**src/rtl/alu_link_pkg.sv**
```systemverilog
// Shared widths, LFSR constants and state encoding for the XNOR stream decoder.
package alu_link_pkg;
  localparam int          size     = 16;
  localparam logic [15:0] TAPS     = 16'hB400;
  localparam logic [15:0] ZERO_SUB = 16'h0001;

  typedef enum logic {IDLE = 1'b0, RUN = 1'b1} state_t;

  // One right-shift Galois step; the feedback bit is the LSB shifted out.
  function automatic logic [size-1:0] lfsr_step(input logic [size-1:0] k);
    return (k >> 1) ^ (k[0] ? TAPS : '0);
  endfunction
endpackage

```
**src/rtl/Gate_XNOR.sv**
```systemverilog
// Generic bitwise XNOR gate shared across the ALU datapath.
module Gate_XNOR #(
  parameter int size = 16
) (
  input  logic [size-1:0] A,
  input  logic [size-1:0] B,
  output logic [size-1:0] Y
);
  assign Y = ~(A ^ B);
endmodule

```
**src/rtl/xnor_key_lfsr.sv**
```systemverilog
// Key register: seed load with zero substitution, LFSR advance on enable.
module xnor_key_lfsr
  import alu_link_pkg::*;
(
  input  logic            i_clk,
  input  logic            i_rst,
  input  logic            i_load,
  input  logic [size-1:0] i_key_in,
  input  logic            i_enable,
  output logic [size-1:0] o_key
);
  logic [size-1:0] r_key;

  // Load wins over advance so a reseed is never perturbed by a same-cycle accept.
  always_ff @(posedge i_clk or posedge i_rst) begin
    if (i_rst) begin
      r_key <= '0;
    end else if (i_load) begin
      r_key <= (i_key_in == '0) ? ZERO_SUB : i_key_in;
    end else if (i_enable) begin
      r_key <= lfsr_step(r_key);
    end
  end

  assign o_key = r_key;
endmodule

```
**src/rtl/xnor_stream_decoder.sv**
```systemverilog
// Receive-side XNOR decoder: valid/ready in, one registered output stage out.
module xnor_stream_decoder
  import alu_link_pkg::*;
(
  input  logic            i_clk,
  input  logic            i_rst,
  input  logic            i_key_load,
  input  logic [size-1:0] i_key_in,
  input  logic            i_in_valid,
  output logic            o_in_ready,
  input  logic [size-1:0] i_in_data,
  output logic            o_out_valid,
  input  logic            i_out_ready,
  output logic [size-1:0] o_out_data,
  output logic            o_keyed,
  output logic [15:0]     o_word_count
);
  state_t          r_state;
  state_t          w_state_nxt;
  logic            w_in_ready;
  logic            w_accept;
  logic [size-1:0] w_key;
  logic [size-1:0] w_dec;
  logic            r_out_valid;
  logic [size-1:0] r_out_data;
  logic [15:0]     r_word_count;

  always_ff @(posedge i_clk or posedge i_rst) begin
    if (i_rst) r_state <= IDLE;
    else       r_state <= w_state_nxt;
  end

  // in_ready never looks at in_valid, so upstream may gate valid on ready.
  always_comb begin
    w_state_nxt = r_state;
    w_in_ready  = 1'b0;
    case (r_state)
      IDLE: begin
        if (i_key_load) w_state_nxt = RUN;
      end
      RUN: begin
        w_in_ready = !r_out_valid || i_out_ready;
      end
      default: w_state_nxt = IDLE;
    endcase
  end

  assign w_accept = i_in_valid && w_in_ready;

  xnor_key_lfsr u_key (
    .i_clk    (i_clk),
    .i_rst    (i_rst),
    .i_load   (i_key_load),
    .i_key_in (i_key_in),
    .i_enable (w_accept && !i_key_load),
    .o_key    (w_key)
  );

  Gate_XNOR #(.size(size)) u_xnor (
    .A (i_in_data),
    .B (w_key),
    .Y (w_dec)
  );

  always_ff @(posedge i_clk or posedge i_rst) begin
    if (i_rst) begin
      r_out_valid <= 1'b0;
      r_out_data  <= '0;
    end else if (w_accept) begin
      r_out_valid <= 1'b1;
      r_out_data  <= w_dec;
    end else if (i_out_ready) begin
      r_out_valid <= 1'b0;
    end
  end

  // A word accepted alongside key_load belongs to the old key and is not counted.
  always_ff @(posedge i_clk or posedge i_rst) begin
    if (i_rst)           r_word_count <= '0;
    else if (i_key_load) r_word_count <= '0;
    else if (w_accept)   r_word_count <= r_word_count + 16'd1;
  end

  assign o_in_ready   = w_in_ready;
  assign o_out_valid  = r_out_valid;
  assign o_out_data   = r_out_data;
  assign o_keyed      = (r_state == RUN);
  assign o_word_count = r_word_count;
endmodule

```
**config.mk**
```make
export PLATFORM = asap7
export DESIGN_NAME = xnor_stream_decoder
export DESIGN_NICKNAME = d
export VERILOG_FILES = /design/src/rtl/alu_link_pkg.sv /design/src/rtl/Gate_XNOR.sv /design/src/rtl/xnor_key_lfsr.sv /design/src/rtl/xnor_stream_decoder.sv
export SDC_FILE = /design/constraint.sdc
export NUM_CORES = 1
export LEC_CHECK = 0
export BUFFER_PORTS_ARGS = -buffer_cell BUFx2_ASAP7_75t_R
export CELL_PAD_IN_SITES_DETAIL_PLACEMENT = 1
export CELL_PAD_IN_SITES_GLOBAL_PLACEMENT = 1
export CORE_UTILIZATION = 43
export CORNER = BC
export DETAILED_ROUTE_END_ITERATION = 12
export PLACE_DENSITY_LB_ADDON = 0.1
export SLEW_MARGIN = 10
export SYNTH_ARGS = -nofsm -noshare
export SYNTH_HDL_FRONTEND = slang
export SYNTH_SLANG_ARGS = --single-unit
```
**constraint.sdc**
```tcl
# times in ps, capacitances in fF
create_clock -name i_clk -period 220 [get_ports i_clk]
set_clock_uncertainty 5 [all_clocks]
set_input_delay 11 -clock i_clk [delete_from_list [all_inputs] [get_ports i_clk]]
set_output_delay 11 -clock i_clk [all_outputs]
set_load 2 [all_outputs]
```
==> results of run 1 <==
[Yosys cell counts]
| library cell | count | share of area [%] |
|---|---|---|
| OR4x1 | 5 | 1.3 |
| AND2x2 | 5 | 1.1 |
| OR3x1 | 6 | 1.3 |
| AND4x1 | 1 | 0.26 |
| AOI21x1 | 1 | 0.30 |
| XNOR2x1 | 3 | 1.3 |
| AND2x4 | 1 | 0.37 |
| BUFx6f | 1 | 0.37 |
| OAI21x1 | 5 | 1.5 |
| TIEHIx1 | 1 | 0.11 |
| INVx1 | 49 | 5.5 |
| BUFx3 | 3 | 0.67 |
| BUFx2 | 10 | 1.9 |
| AND3x1 | 8 | 1.8 |
| NOR2x1 | 6 | 1.3 |
| OR5x1 | 3 | 0.89 |
| AND3x2 | 1 | 0.26 |
| AO21x1 | 20 | 4.5 |
| OR2x2 | 3 | 0.67 |
| XNOR2x2 | 19 | 7.8 |
| OA21x2 | 16 | 4.2 |
| XOR2x2 | 3 | 1.2 |
| NAND2x1 | 35 | 7.8 |
| DFFASRHQNx1 | 50 | 48 |
| OA211x2 | 17 | 5.1 |
[worst min path at each step]
stage / start / to / slack, ps / cells after the start
after floorplan: i_key_in[10] / u_key.o_key[10]$_DFFE_PP0P_ / 8 / 1
after global placement: i_key_in[13] / u_key.o_key[13]$_DFFE_PP0P_ / 21 / 2
after detailed placement: i_key_in[13] / u_key.o_key[13]$_DFFE_PP0P_ / 21 / 2
after CTS: i_key_in[0] / u_key.o_key[0]$_DFFE_PP0P_ / 1 / 5
after global routing: i_in_data[15] / o_out_data[15]$_DFFE_PP0P_ / 0.4 / 5
final: i_in_data[12] / o_out_data[12]$_DFFE_PP0P_ / 2 / 5
[power by group through the flow]
stage	clock (mW)	sequential, mW	combinational, mW
floorplan	0	0.333	0.173
global placement	0	0.336	0.226
detailed placement	0	0.337	0.229
CTS	0.148	0.329	0.263
global route	0.158	0.331	0.276
finish	0.144	0.329	0.263
[tightest hold or removal path, cell delays in order]
cell and delay, ps:
BUFx2 10, BUFx2 12, XNOR2x2 16, NAND2x1 5
OA21x2 11
[routing by layer]
metal	track usage, %	wire [µm]	share of wire [%]	vias to the layer above
M1	-	-	-	1189
M2	17.34	331	38	1708
M3	17.90	438	51	142
M4	2.362	53	6.2	48
M5	2.354	37	4.3	0
M6	0	0	0	0
M7	0	0	0	-
[logic make-up after synthesis]
logic type / Yosys count
other: 1
xor gates and xnor gates: 25
DFF: 50
and+or+nand+nor: 74
buffers and inverters: 63
AOI/OAI and AO/OA: 59
[per-stage QoR]
stage | instances | utilization (%) | worst slack, ps | instance area, µm² | hold WS, ps
final | 533 | 60.02 | 7.650 | 53.90 | 2.448
after global routing | 533 | 60.02 | 3.520 | 53.90 | 0.4154
after CTS | 533 | 60.02 | 8.965 | 53.90 | 1.464
after detailed placement | 457 | 53.85 | 13.46 | 48.36 | 21.49
after global placement | 457 | 53.85 | 17.15 | 48.36 | 21.40
after floorplan | 321 | - | 20.04 | 41.26 | 8.302
[cell type report]
cell class	count	share of cell area, %
Tap cell	70	3.787
Multi-Input combinational cell	158	31.24
Tie cell	50	4.057
Clock buffer	7	0.9467
Timing Repair Buffer	149	20.83
Inverter	49	3.976
Sequential cell	50	35.16
[placed cells by master, fill, tap and decap left out]
cell type,count
OA21x2,16
NAND2x1,35
NOR2x1,6
AND2x2,5
AND2x4,1
OA211x2,17
AOI21x1,1
XNOR2x2,19
TIEHIx1,50
BUFx2,147
DFFASRHQNx1,50
OR2x2,3
XOR2x2,3
OAI21x1,5
AND4x1,1
AND3x1,8
OR3x1,6
BUFx6f,4
AND3x2,1
OR5x1,3
AO21x1,20
INVx1,49
XNOR2x1,3
BUFx3,5
OR4x1,5
[flip-flops by register name, summed over array words and instances (netlist names)]
| name | flops |
|---|---|
| o_out_valid | 1 |
| o_keyed | 1 |
| o_word_count | 16 |
| o_out_data | 16 |
| u_key.o_key | 16 |
[timing repair]
item,CTS,global route
gates resized for setup,0,0
endpoints found under the hold margin,48,0
hold buffers,69,0
==> metrics.md, run 1 <==
| Metric | Value |
|---|---|
| DP HPWL | 598.8 µm |
| Residual DRC | 0 |
| Die X | about 12 µm |
| Post-synthesis compound-gate area fraction | between 10% and 20% |
| Setup Buffers After CTS | 0 |
| Maxcap violations | 0 |
| Routability cong. | 0.5314 |
| CP Capture Type | register |
| Cells after Synth | 272 |
| Chip Height | 11.54 µm |
| Final Total Pwr | 0.7358 mW |
| Worst R2R Setup Slack | 8 ps |
| Net Switching | roughly 0.24 mW |
| Net count reported at finish | 500 |
| Final Hold Fails | 0 |
| Worst Path Required | roughly 240 ps |
| Clk buf depth | 2 |
| Mapped Area | between 30 and 40 µm² |
| CP max stage delay | 52 ps |
| I/O Buffers | 71 |
| Critical path's top delay family | simple AND/OR/NAND/NOR gates |
| Worst r2r src | o_word_count[2]$_DFFE_PP0P_ |
| Drt wl/cell | 1.614 µm |
| Worst skew pair latency | 41 ps |
| Total negative slack | 0 ps |
| CP Capture Point | o_word_count[9]$_DFFE_PP0P_ |
| CTS tree | done |
| WP depth | 5 |
| Sequential share of power | 44.7% |
| Root buf cell | BUFx2 |
| Hold Path Class | in2reg |
| Final WL | 860 µm |
| Via Count | about 3000 |
| Synth-to-Final Area Change | 37.79% |
| Synth Register Bits | 50 |
| Count of cell types in the netlist | 25 |
| Largest family of logic cells by synthesized area | simple AND/OR/NAND/NOR gates |
| Status | completed |
| Synth Warn # | 1 |
| Clock tree sinks | 50 |
| H-tree lvl count | 2 |
| P per Cell Area | 13650 nW/µm² |
| Part of the cycle the worst path needs | 96.52% |
| Largest net degree at the start of global routing | 37 |
| Simple-Gate Fraction of Synth Area | 17.18% |
| Worst vdd ir | 3285 µV |
| Clock power frac | between 10% and 20% |
| Total internal power | 0.4958 mW |
| CP Max Fanout | 8 |
| Arr. time, crit path | 235 ps |
| Crit path kind | reg2reg |
| Routed Antenna Nets | 0 |
| Slew Viols, Final | 0 |
| # diodes | 0 |
| Multi-input logic area | 16.84 µm² |
| Initial Util | between 40% and 50% |
| Crit path buffers/inverters | 0 |
| Min cycle time layout | roughly 210 ps |
| Register area | between 15 and 20 µm² |
| Vias in the first global route | 3247 |
| Core Area | 89.81 µm² |
| Placement Rows | 35 |
| Layout cell share with drive strength beyond 1 | 47.73% |
| Grt ovf | 0 |
| # IOs | around 70 |
| DR pass1 iterations | 3 |
| Switching Share | 32.61% |
| Crit path launch | o_word_count[2]$_DFFE_PP0P_ |
| Reg-to-reg endpoint | o_word_count[9]$_DFFE_PP0P_ |
| Worst reg2reg path depth | 5 |
| RSZ-0062 raised after global routing | no |
| Comb pwr share | 35.7% |
| Fillers | about 720 |
| Xor-xnor portion of the synthesized cell area | 10.36% |
| Adder-Cell Fraction of Synth Area | 0% |
| Vias per cell | 5.792 |
| CTS buffer count | 5 |
| Syn Area/Cell | 0.1438 µm² |
| Critical Path Source Type | register |
| Seq/Total Area, Yosys | approximately half |
| Final setup viols | 0 |
| Global-route wire length before repair | 1451 µm |
| Starting DRT DRC Count | 64 |
| CP dominant cell by count | OR4x1 |
| Worst path slowest cell | DFFASRHQNx1 |
| Clock slew at reported path FFs | 32 ps |
| Slew at the pin closest to its max-slew limit | around 100 ps |
| Pleak | 27.13 nW |
| Gr usage total | 8.222% |
| Max Clk Rate | about 4700 MHz |
| Rel. slew slack | roughly 69% |
| Ordered list of cells on the worst path | OR3x1 -> OR4x1 -> OR4x1 -> OAI21x1 -> AND3x2 |
| Die area | 133.1 µm² |
Note: power is estimated with default switching activity, not from simulation.
==> run 2, diff against run 1 <==
- BUFFER_PORTS_ARGS: -buffer_cell BUFx2_ASAP7_75t_R -> not set
- CORE_UTILIZATION: 43 -> 50
- DONT_BUFFER_PORTS: not set -> 1
==> metrics.md, run 2 (synthesized netlist as in run 1, its figures left out) <==
| Metric | Value |
|---|---|
| Status | finished, violations left (was completed) |
| Failing checks | negative hold slack |
| CTS buffer count | 5 (unchanged) |
| Initial Util | 51.44% (was 43.55%) |
| H-tree lvl count | 2 (unchanged) |
| Fillers | 617 (was 717) |
| Worst reg2reg path depth | 7 (was 5) |
| Max Clk Rate | 4670 MHz (was 4709 MHz) |
| Final WL | 1151 µm (was 860 µm) |
| Die X | 10.85 µm (was 11.54 µm) |
| Net count reported at finish | 472 (was 500) |
| Final setup viols | 0 (unchanged) |
| Vias per cell | 6.452 (was 5.792) |
| Core Area | 76.05 µm² (was 89.81 µm²) |
| Routability cong. | 0.5099 (was 0.5314) |
| Routed Antenna Nets | 0 (unchanged) |
| Hold Path Class | in2reg (unchanged) |
| Worst vdd ir | 4001 µV (was 3285 µV) |
| Vias in the first global route | 3025 (was 3247) |
| Maxcap violations | 0 (unchanged) |
| Setup Buffers After CTS | 0 (unchanged) |
| RSZ-0062 raised after global routing | no (unchanged) |
| Residual DRC | 0 (unchanged) |
| Pleak | 25.93 nW (was 27.13 nW) |
| Total negative slack | 0 ps (unchanged) |
| P per Cell Area | 15510 nW/µm² (was 13650 nW/µm²) |
| Arr. time, crit path | 240 ps (was 235 ps) |
| Hold_sp | i_in_data[3] (was i_in_data[12]) |
| Clock power frac | 26.2% (was 19.6%) |
| Total internal power | 0.5419 mW (was 0.4958 mW) |
| Layout cell share with drive strength beyond 1 | 44.72% (was 47.73%) |
| # IOs | 72 (unchanged) |
| Clock slew at reported path FFs | 39 ps (was 32 ps) |
| Root buf cell | BUFx2 (unchanged) |
| Global-route wire length before repair | 1569 µm (was 1451 µm) |
| Worst r2r src | o_out_valid$_DFFE_PP0P_ (was o_word_count[2]$_DFFE_PP0P_) |
| Drt wl/cell | 2.302 µm (was 1.614 µm) |
| CP Capture Type | register (unchanged) |
| Critical Path Source Type | register (unchanged) |
| Crit path kind | reg2reg (unchanged) |
| Hold EP | o_out_data[3]$_DFFE_PP0P_ (was o_out_data[12]$_DFFE_PP0P_) |
| Crit path launch | o_out_valid$_DFFE_PP0P_ (was o_word_count[2]$_DFFE_PP0P_) |
| Switching Share | 32.90% (was 32.61%) |
| Commonest non-fill, non-tap cell in the layout | BUFx2 (unchanged) |
| Clock tree sinks | 50 (unchanged) |
| Rel. slew slack | 63.38% (was 68.81%) |
| Finished Layout Cells | 500 (was 533) |
| Min cycle time layout | 214.1 ps (was 212.4 ps) |
| Most frequent cells in the layout | BUFx2 (115), DFFASRHQNx1 (50), TIEHIx1 (50) (was BUFx2 (147), DFFASRHQNx1 (50), TIEHIx1 (50)) |
| Via Count | 3226 (was 3087) |
| Sequential share of power | 41.1% (was 44.7%) |
| Worst Hold Path Cells | 5 (unchanged) |
| Part of the cycle the worst path needs | 97.33% (was 96.52%) |
| Net Switching | 0.2657 mW (was 0.2400 mW) |
| Worst skew pair latency | 45 ps (was 41 ps) |
| Worst hold slack | -0.5089 ps (was 2.448 ps) |
| Placed Instances | 382 (was 457) |
| Dpl ws | 13.82 ps (was 13.46 ps) |
| PnR worst setup slack | 5.880 ps (was 7.650 ps) |
| Final Hold Fails | 3 (was 0) |
| CTS tree | done (unchanged) |
| Gr usage total | 10.39% (was 8.222%) |
| Core Util, Final | 68.46% (was 60.02%) |
| Reg-to-reg endpoint | u_key.o_key[9]$_DFFE_PP0P_ (was o_word_count[9]$_DFFE_PP0P_) |
| Chip Height | 10.85 µm (was 11.54 µm) |
| I/O Buffers | 0 (was 71) |
| Clk buf depth | 2 (unchanged) |
| Synth-to-Final Area Change | 33.10% (was 37.79%) |
| DR pass1 iterations | 4 (was 3) |
| # diodes | 0 (unchanged) |
| Starting DRT DRC Count | 76 (was 64) |
| Placement Rows | 32 (was 35) |
| Worst Path Required | 246 ps (was 243 ps) |
| DP HPWL | 580.7 µm (was 598.8 µm) |
| Die area | 117.6 µm² (was 133.1 µm²) |
| Worst R2R Setup Slack | 6 ps (was 8 ps) |
| Slew Viols, Final | 0 (unchanged) |
| Largest net degree at the start of global routing | 34 (was 37) |
| CP Max Fanout | 12 (was 8) |
| Slew at the pin closest to its max-slew limit | 117.2 ps (was 99.80 ps) |
| Grt ovf | 0 (unchanged) |
| Comb pwr share | 32.7% (was 35.7%) |
run 2: cell types whose count changed in the layout (fill, tap and decap cells not counted), sizes merged:
cell	delta
BUF	-28
INV	+1
run 2: worst max-delay path by stage:
| stage | depth (start not counted) | slack [ps] | to |
|---|---|---|---|
| 3_3_place_gp | 5 | 18 | o_word_count[9]$_DFFE_PP0P_ |
| 4_1_cts | 7 | 6 | u_key.o_key[4]$_DFFE_PP0P_ |
| 3_5_place_dp | 5 | 14 | o_word_count[9]$_DFFE_PP0P_ |
| 5_1_grt | 7 | 2 | u_key.o_key[9]$_DFFE_PP0P_ |
| 2_1_floorplan | 5 | 20 | o_word_count[13]$_DFFE_PP0P_ |
| 6_report | 7 | 6 | u_key.o_key[9]$_DFFE_PP0P_ |
run 2: final cells by class:
cell class / count / area [µm²] / share of cell area (%)
flip-flops and latches: 50 / 18.95 / 36.40
well taps: 64 / 1.866 / 3.584
clock inverters: 1 / 0.07290 / 0.1400
multi-input cells: 158 / 16.85 / 32.37
clock buffers: 7 / 0.8311 / 1.596
repair buffers: 121 / 9.156 / 17.59
inverters: 49 / 2.143 / 4.116
tie cells: 50 / 2.187 / 4.201
run 2: power groups by stage:
stage | clock [mW] | sequential (mW) | combinational, mW
3_3_place_gp | 0 | 0.336 | 0.182
4_1_cts | 0.210 | 0.328 | 0.248
2_1_floorplan | 0 | 0.333 | 0.173
5_1_grt | 0.220 | 0.333 | 0.274
3_5_place_dp | 0 | 0.337 | 0.184
6_report | 0.212 | 0.332 | 0.264
run 2: metrics by stage:
stage / area, µm² / total power [mW] / hold slack, ps
after floorplan: 41.26 / 0.5060 / 8.302
after global placement: 43.13 / 0.5177 / 6.071
after detailed placement: 43.13 / 0.5211 / 6.379
after CTS: 51.47 / 0.7865 / -14.58
after global routing: 52.07 / 0.8274 / -3.565
final: 52.07 / 0.8077 / -0.5089
run 2: worst max-delay path, stage by stage, from the launching register on:
cell and delay [ps]:
DFFASRHQNx1 53, NOR2x1 20, OR3x2 39, BUFx6f 23, NAND2x1 10, OA211x2 22, AO21x1 13, BUFx2 14
run 2: metal layers:
layer  routed length (µm)  track usage (%)  part of all wire (%)
M2                    362            20.45                    31
M3                    605            23.51                    53
M6                      0                0                     0
M7                      0                0                     0
M4                    119            3.143                    10
M5                     64            3.194                   5.6
run 2: timing repair:
| action | in CTS | in global routing |
|---|---|---|
| endpoints found under the setup margin | 0 | 10 |
| hold endpoints to repair | 53 | 5 |
| hold buffers | 102 | 8 |
| gates resized for setup | 0 | 1 |
==> run 3, diff against run 2 <==
- GPL_TIMING_DRIVEN: not set -> 0
- SYNTH_HIERARCHICAL: not set -> 1
- SYNTH_MINIMUM_KEEP_SIZE: not set -> 0
==> metrics.md, run 3 <==
| Metric | Value |
|---|---|
| Status | finished, violations left (unchanged) |
| Failing checks | negative hold slack (unchanged) |
| Vias in the first global route | 3201 (was 3025) |
| CP Max Fanout | 6 (was 12) |
| Part of the cycle the worst path needs | 99.58% (was 97.33%) |
| Pleak | 26.81 nW (was 25.93 nW) |
| Dominant cell type by area after synthesis | DFFASRHQNx1 (unchanged) |
| Crit path kind | reg2reg (unchanged) |
| H-tree lvl count | 2 (unchanged) |
| Rel. slew slack | 29.98% (was 63.38%) |
| CP dominant cell by count | OR4x2 |
| GRT busiest layer | M3 (unchanged) |
| CTS tree | done (unchanged) |
| Slew Viols, Final | 0 (unchanged) |
| Net count reported at finish | 495 (was 472) |
| Mapped Area | 39.70 µm² (was 39.12 µm²) |
| Count of cell types in the netlist | 22 (was 25) |
| Placed Instances | 392 (was 382) |
| Vias per cell | 6.644 (was 6.452) |
| Worst path slowest cell | DFFASRHQNx1 (unchanged) |
| WP depth | 5 (was 7) |
| Commonest non-fill, non-tap cell in the layout | BUFx2 (unchanged) |
| Synth cell count leaders | INVx1 (56), DFFASRHQNx1 (50), NAND2x1 (37), OA211x2 (17), XNOR2x1 (17) (was DFFASRHQNx1 (50), INVx1 (49), NAND2x1 (35), AO21x1 (20), XNOR2x2 (19)) |
| Maxcap violations | 0 (unchanged) |
| Gr usage total | 11.75% (was 10.39%) |
| Slew at the pin closest to its max-slew limit | 224.1 ps (was 117.2 ps) |
| Chip Height | 10.91 µm (was 10.85 µm) |
| PnR worst setup slack | 0.9204 ps (was 5.880 ps) |
| Die X | 10.91 µm (was 10.85 µm) |
| Die area | 119.0 µm² (was 117.6 µm²) |
| CP max stage delay | 60 ps (was 53 ps) |
| Fillers | 636 (was 617) |
| Register area | 18.95 µm² (unchanged) |
| P per Cell Area | 14000 nW/µm² (was 15510 nW/µm²) |
| Worst reg2reg path depth | 5 (was 7) |
| Hold Path Class | in2async (was in2reg) |
| Crit path buffers/inverters | 0 (was 2) |
| Dpl ws | -13.95 ps (was 13.82 ps) |
| Placed cell area | 43.90 µm² (was 43.13 µm²) |
| Starting DRT DRC Count | 125 (was 76) |
| Critical Path Source Type | register (unchanged) |
| Syn Area/Cell | 0.1418 µm² (was 0.1438 µm²) |
| Seq/Total Area, Yosys | 47.74% (was 48.45%) |
| Final Hold Fails | 6 (was 3) |
| Cells after Synth | 280 (was 272) |
| Synth top area share | 47.74% (was 48.45%) |
| Clk buf depth | 2 (unchanged) |
| Final instance area | 53.73 µm² (was 52.07 µm²) |
| # IOs | 72 (unchanged) |
| Grt ovf | 0 (unchanged) |
| Arr. time, crit path | 244 ps (was 240 ps) |
| Worst hold slack | -3.550 ps (was -0.5089 ps) |
| Synth top area cells | DFFASRHQNx1 (48%), NAND2x1 (8.2%), XNOR2x1 (7.5%) (was DFFASRHQNx1 (48%), NAND2x1 (7.8%), XNOR2x2 (7.8%)) |
| Worst R2R Setup Slack | 0.9 ps (was 6 ps) |
| Synth Warn # | 34 (was 1) |
| Routed Antenna Nets | 0 (unchanged) |
| I/O Buffers | 0 (unchanged) |
| Root buf cell | BUFx2 (unchanged) |
| M4 Use GR | 3.076% (was 3.143%) |
| Final setup viols | 0 (unchanged) |
| CTS buffer count | 5 (unchanged) |
| Worst r2r src | o_word_count[1]$_DFFE_PP0P_ (was o_out_valid$_DFFE_PP0P_) |
| CP Capture Type | register (unchanged) |
| FFs w/ async S/R, synth | 100.0% (unchanged) |
| Clock tree sinks | 50 (unchanged) |
| Worst skew pair latency | 42 ps (was 45 ps) |
| M2 GRT Util | 24.68% (was 20.45%) |
| Most common cell in the synthesized netlist | INVx1 (was DFFASRHQNx1) |
| Synth Register Bits | 50 (unchanged) |
| Placement Rows | 32 (unchanged) |
| Worst Path Required | 245 ps (was 246 ps) |
| Routability cong. | 0.5553 (was 0.5099) |
| # diodes | 0 (unchanged) |
| Core Area | 76.52 µm² (was 76.05 µm²) |
| Most frequent cells in the layout | BUFx2 (129), INVx1 (56), DFFASRHQNx1 (50), TIEHIx1 (50), NAND2x1 (37) (was BUFx2 (115), DFFASRHQNx1 (50), TIEHIx1 (50)) |
| Largest net degree at the start of global routing | 35 (was 34) |
| Initial Util | 51.89% (was 51.44%) |
| Via Count | 3468 (was 3226) |
| Synth-to-Final Area Change | 35.33% (was 33.10%) |
| Max Clk Rate | 4565 MHz (was 4670 MHz) |
| Reg-to-reg endpoint | o_word_count[8]$_DFFE_PP0P_ (was u_key.o_key[9]$_DFFE_PP0P_) |
| Multi-input logic area | 17.29 µm² (was 16.85 µm²) |
| Total negative slack | 0 ps (unchanged) |
| Final WL | 1340 µm (was 1151 µm) |
| Critical path's top delay family | simple AND/OR/NAND/NOR gates (unchanged) |
| Ordered list of cells on the worst path | OR5x1 -> OR4x2 -> OR4x2 -> XNOR2x1 -> AND2x4 (was NOR2x1 -> OR3x2 -> BUFx6f -> NAND2x1 -> OA211x2 -> AO21x1 -> BUFx2) |
| Finished Layout Cells | 522 (was 500) |
| M3 Track Usage GR | 26.22% (was 23.51%) |
| Global-route wire length before repair | 1740 µm (was 1569 µm) |
| Drt wl/cell | 2.567 µm (was 2.302 µm) |
| DP HPWL | 612.5 µm (was 580.7 µm) |
| Layout cell share with drive strength beyond 1 | 42.14% (was 44.72%) |
| Worst vdd ir | 3767 µV (was 4001 µV) |
| Main synth FF type | DFFASRHQNx1 (unchanged) |
| Clock slew at reported path FFs | 34 ps (was 39 ps) |
| DR pass1 iterations | 3 (was 4) |
| Min cycle time layout | 219.1 ps (was 214.1 ps) |
| Residual DRC | 0 (unchanged) |
[run 3: cell types whose count changed in the layout (fill, tap and decap cells not counted), sizes merged, moves of 4 or more]
cell and delta:
BUF +14, OR3 +5, INV +6, AO21 -4
[run 3: timing repair]
action	in CTS	in global routing
endpoints found under the hold margin	57	17
setup endpoints to repair	16	1
gates cloned	1	0
resized for setup	7	1
hold buffers	101	17
setup buffers	5	0
pin swaps	2	0
[run 3: how the worst max path moves through the flow]
stage                                 from                           to  slack [ps]
2_1_floorplan      o_out_valid$_DFFE_PP0P_  u_key/o_key[15]$_DFFE_PP0P_        -0.3
3_3_place_gp       o_out_valid$_DFFE_PP0P_  u_key/o_key[15]$_DFFE_PP0P_         -12
3_5_place_dp       o_out_valid$_DFFE_PP0P_   u_key/o_key[8]$_DFFE_PP0P_         -14
4_1_cts            o_out_valid$_DFFE_PP0P_    o_out_data[5]$_DFFE_PP0P_           8
5_1_grt        o_word_count[2]$_DFFE_PP0P_  o_word_count[8]$_DFFE_PP0P_          -1
6_report       o_word_count[1]$_DFFE_PP0P_  o_word_count[8]$_DFFE_PP0P_         0.9
[run 3: through the flow]
stage / utilization [%] / power [mW] / hold WS, ps
6_report: 70.22 / 0.7521 / -3.550
3_3_place_gp: 57.37 / 0.5149 / 8.429
2_1_floorplan: - / 0.5000 / 8.302
5_1_grt: 70.22 / 0.7685 / -1.179
3_5_place_dp: 57.37 / 0.5179 / 8.562
4_1_cts: 68.58 / 0.7230 / -4.706
[run 3: cell type report]
class | instances | share of cell area (%)
buffer | 11 | 2.388
multi-input combinational | 160 | 32.18
clock buffer | 7 | 0.9498
tie | 50 | 4.071
timing repair buffer | 124 | 17.10
tap | 64 | 3.474
sequential | 50 | 35.28
inverter | 56 | 4.559
[run 3: metal layers]
metal / up-vias / wire length [µm]
M5: 0 / 62
M7: - / 0
M4: 57 / 164
M1: 1169 / -
M6: 0 / 0
M3: 368 / 702
M2: 1874 / 411
[run 3: power breakdown]
part	total, mW	internal [mW]	switching [mW]
Sequential	0.334	0.303	0.0314
Combinational	0.267	0.137	0.130
Clock	0.151	0.0426	0.108
[run 3: cells by family (layout without fill, tap and decap cells)]
family	Yosys count	count (layout)	share of synthesized area (%)
AO/OA/AOI/OAI	57	57	14.98
XOR/XNOR	25	25	10.72
buffers and inverters	68	198	8.483
flip-flops	50	50	47.74
other	2	50	0.2203
AND/OR/NAND/NOR	78	78	17.85
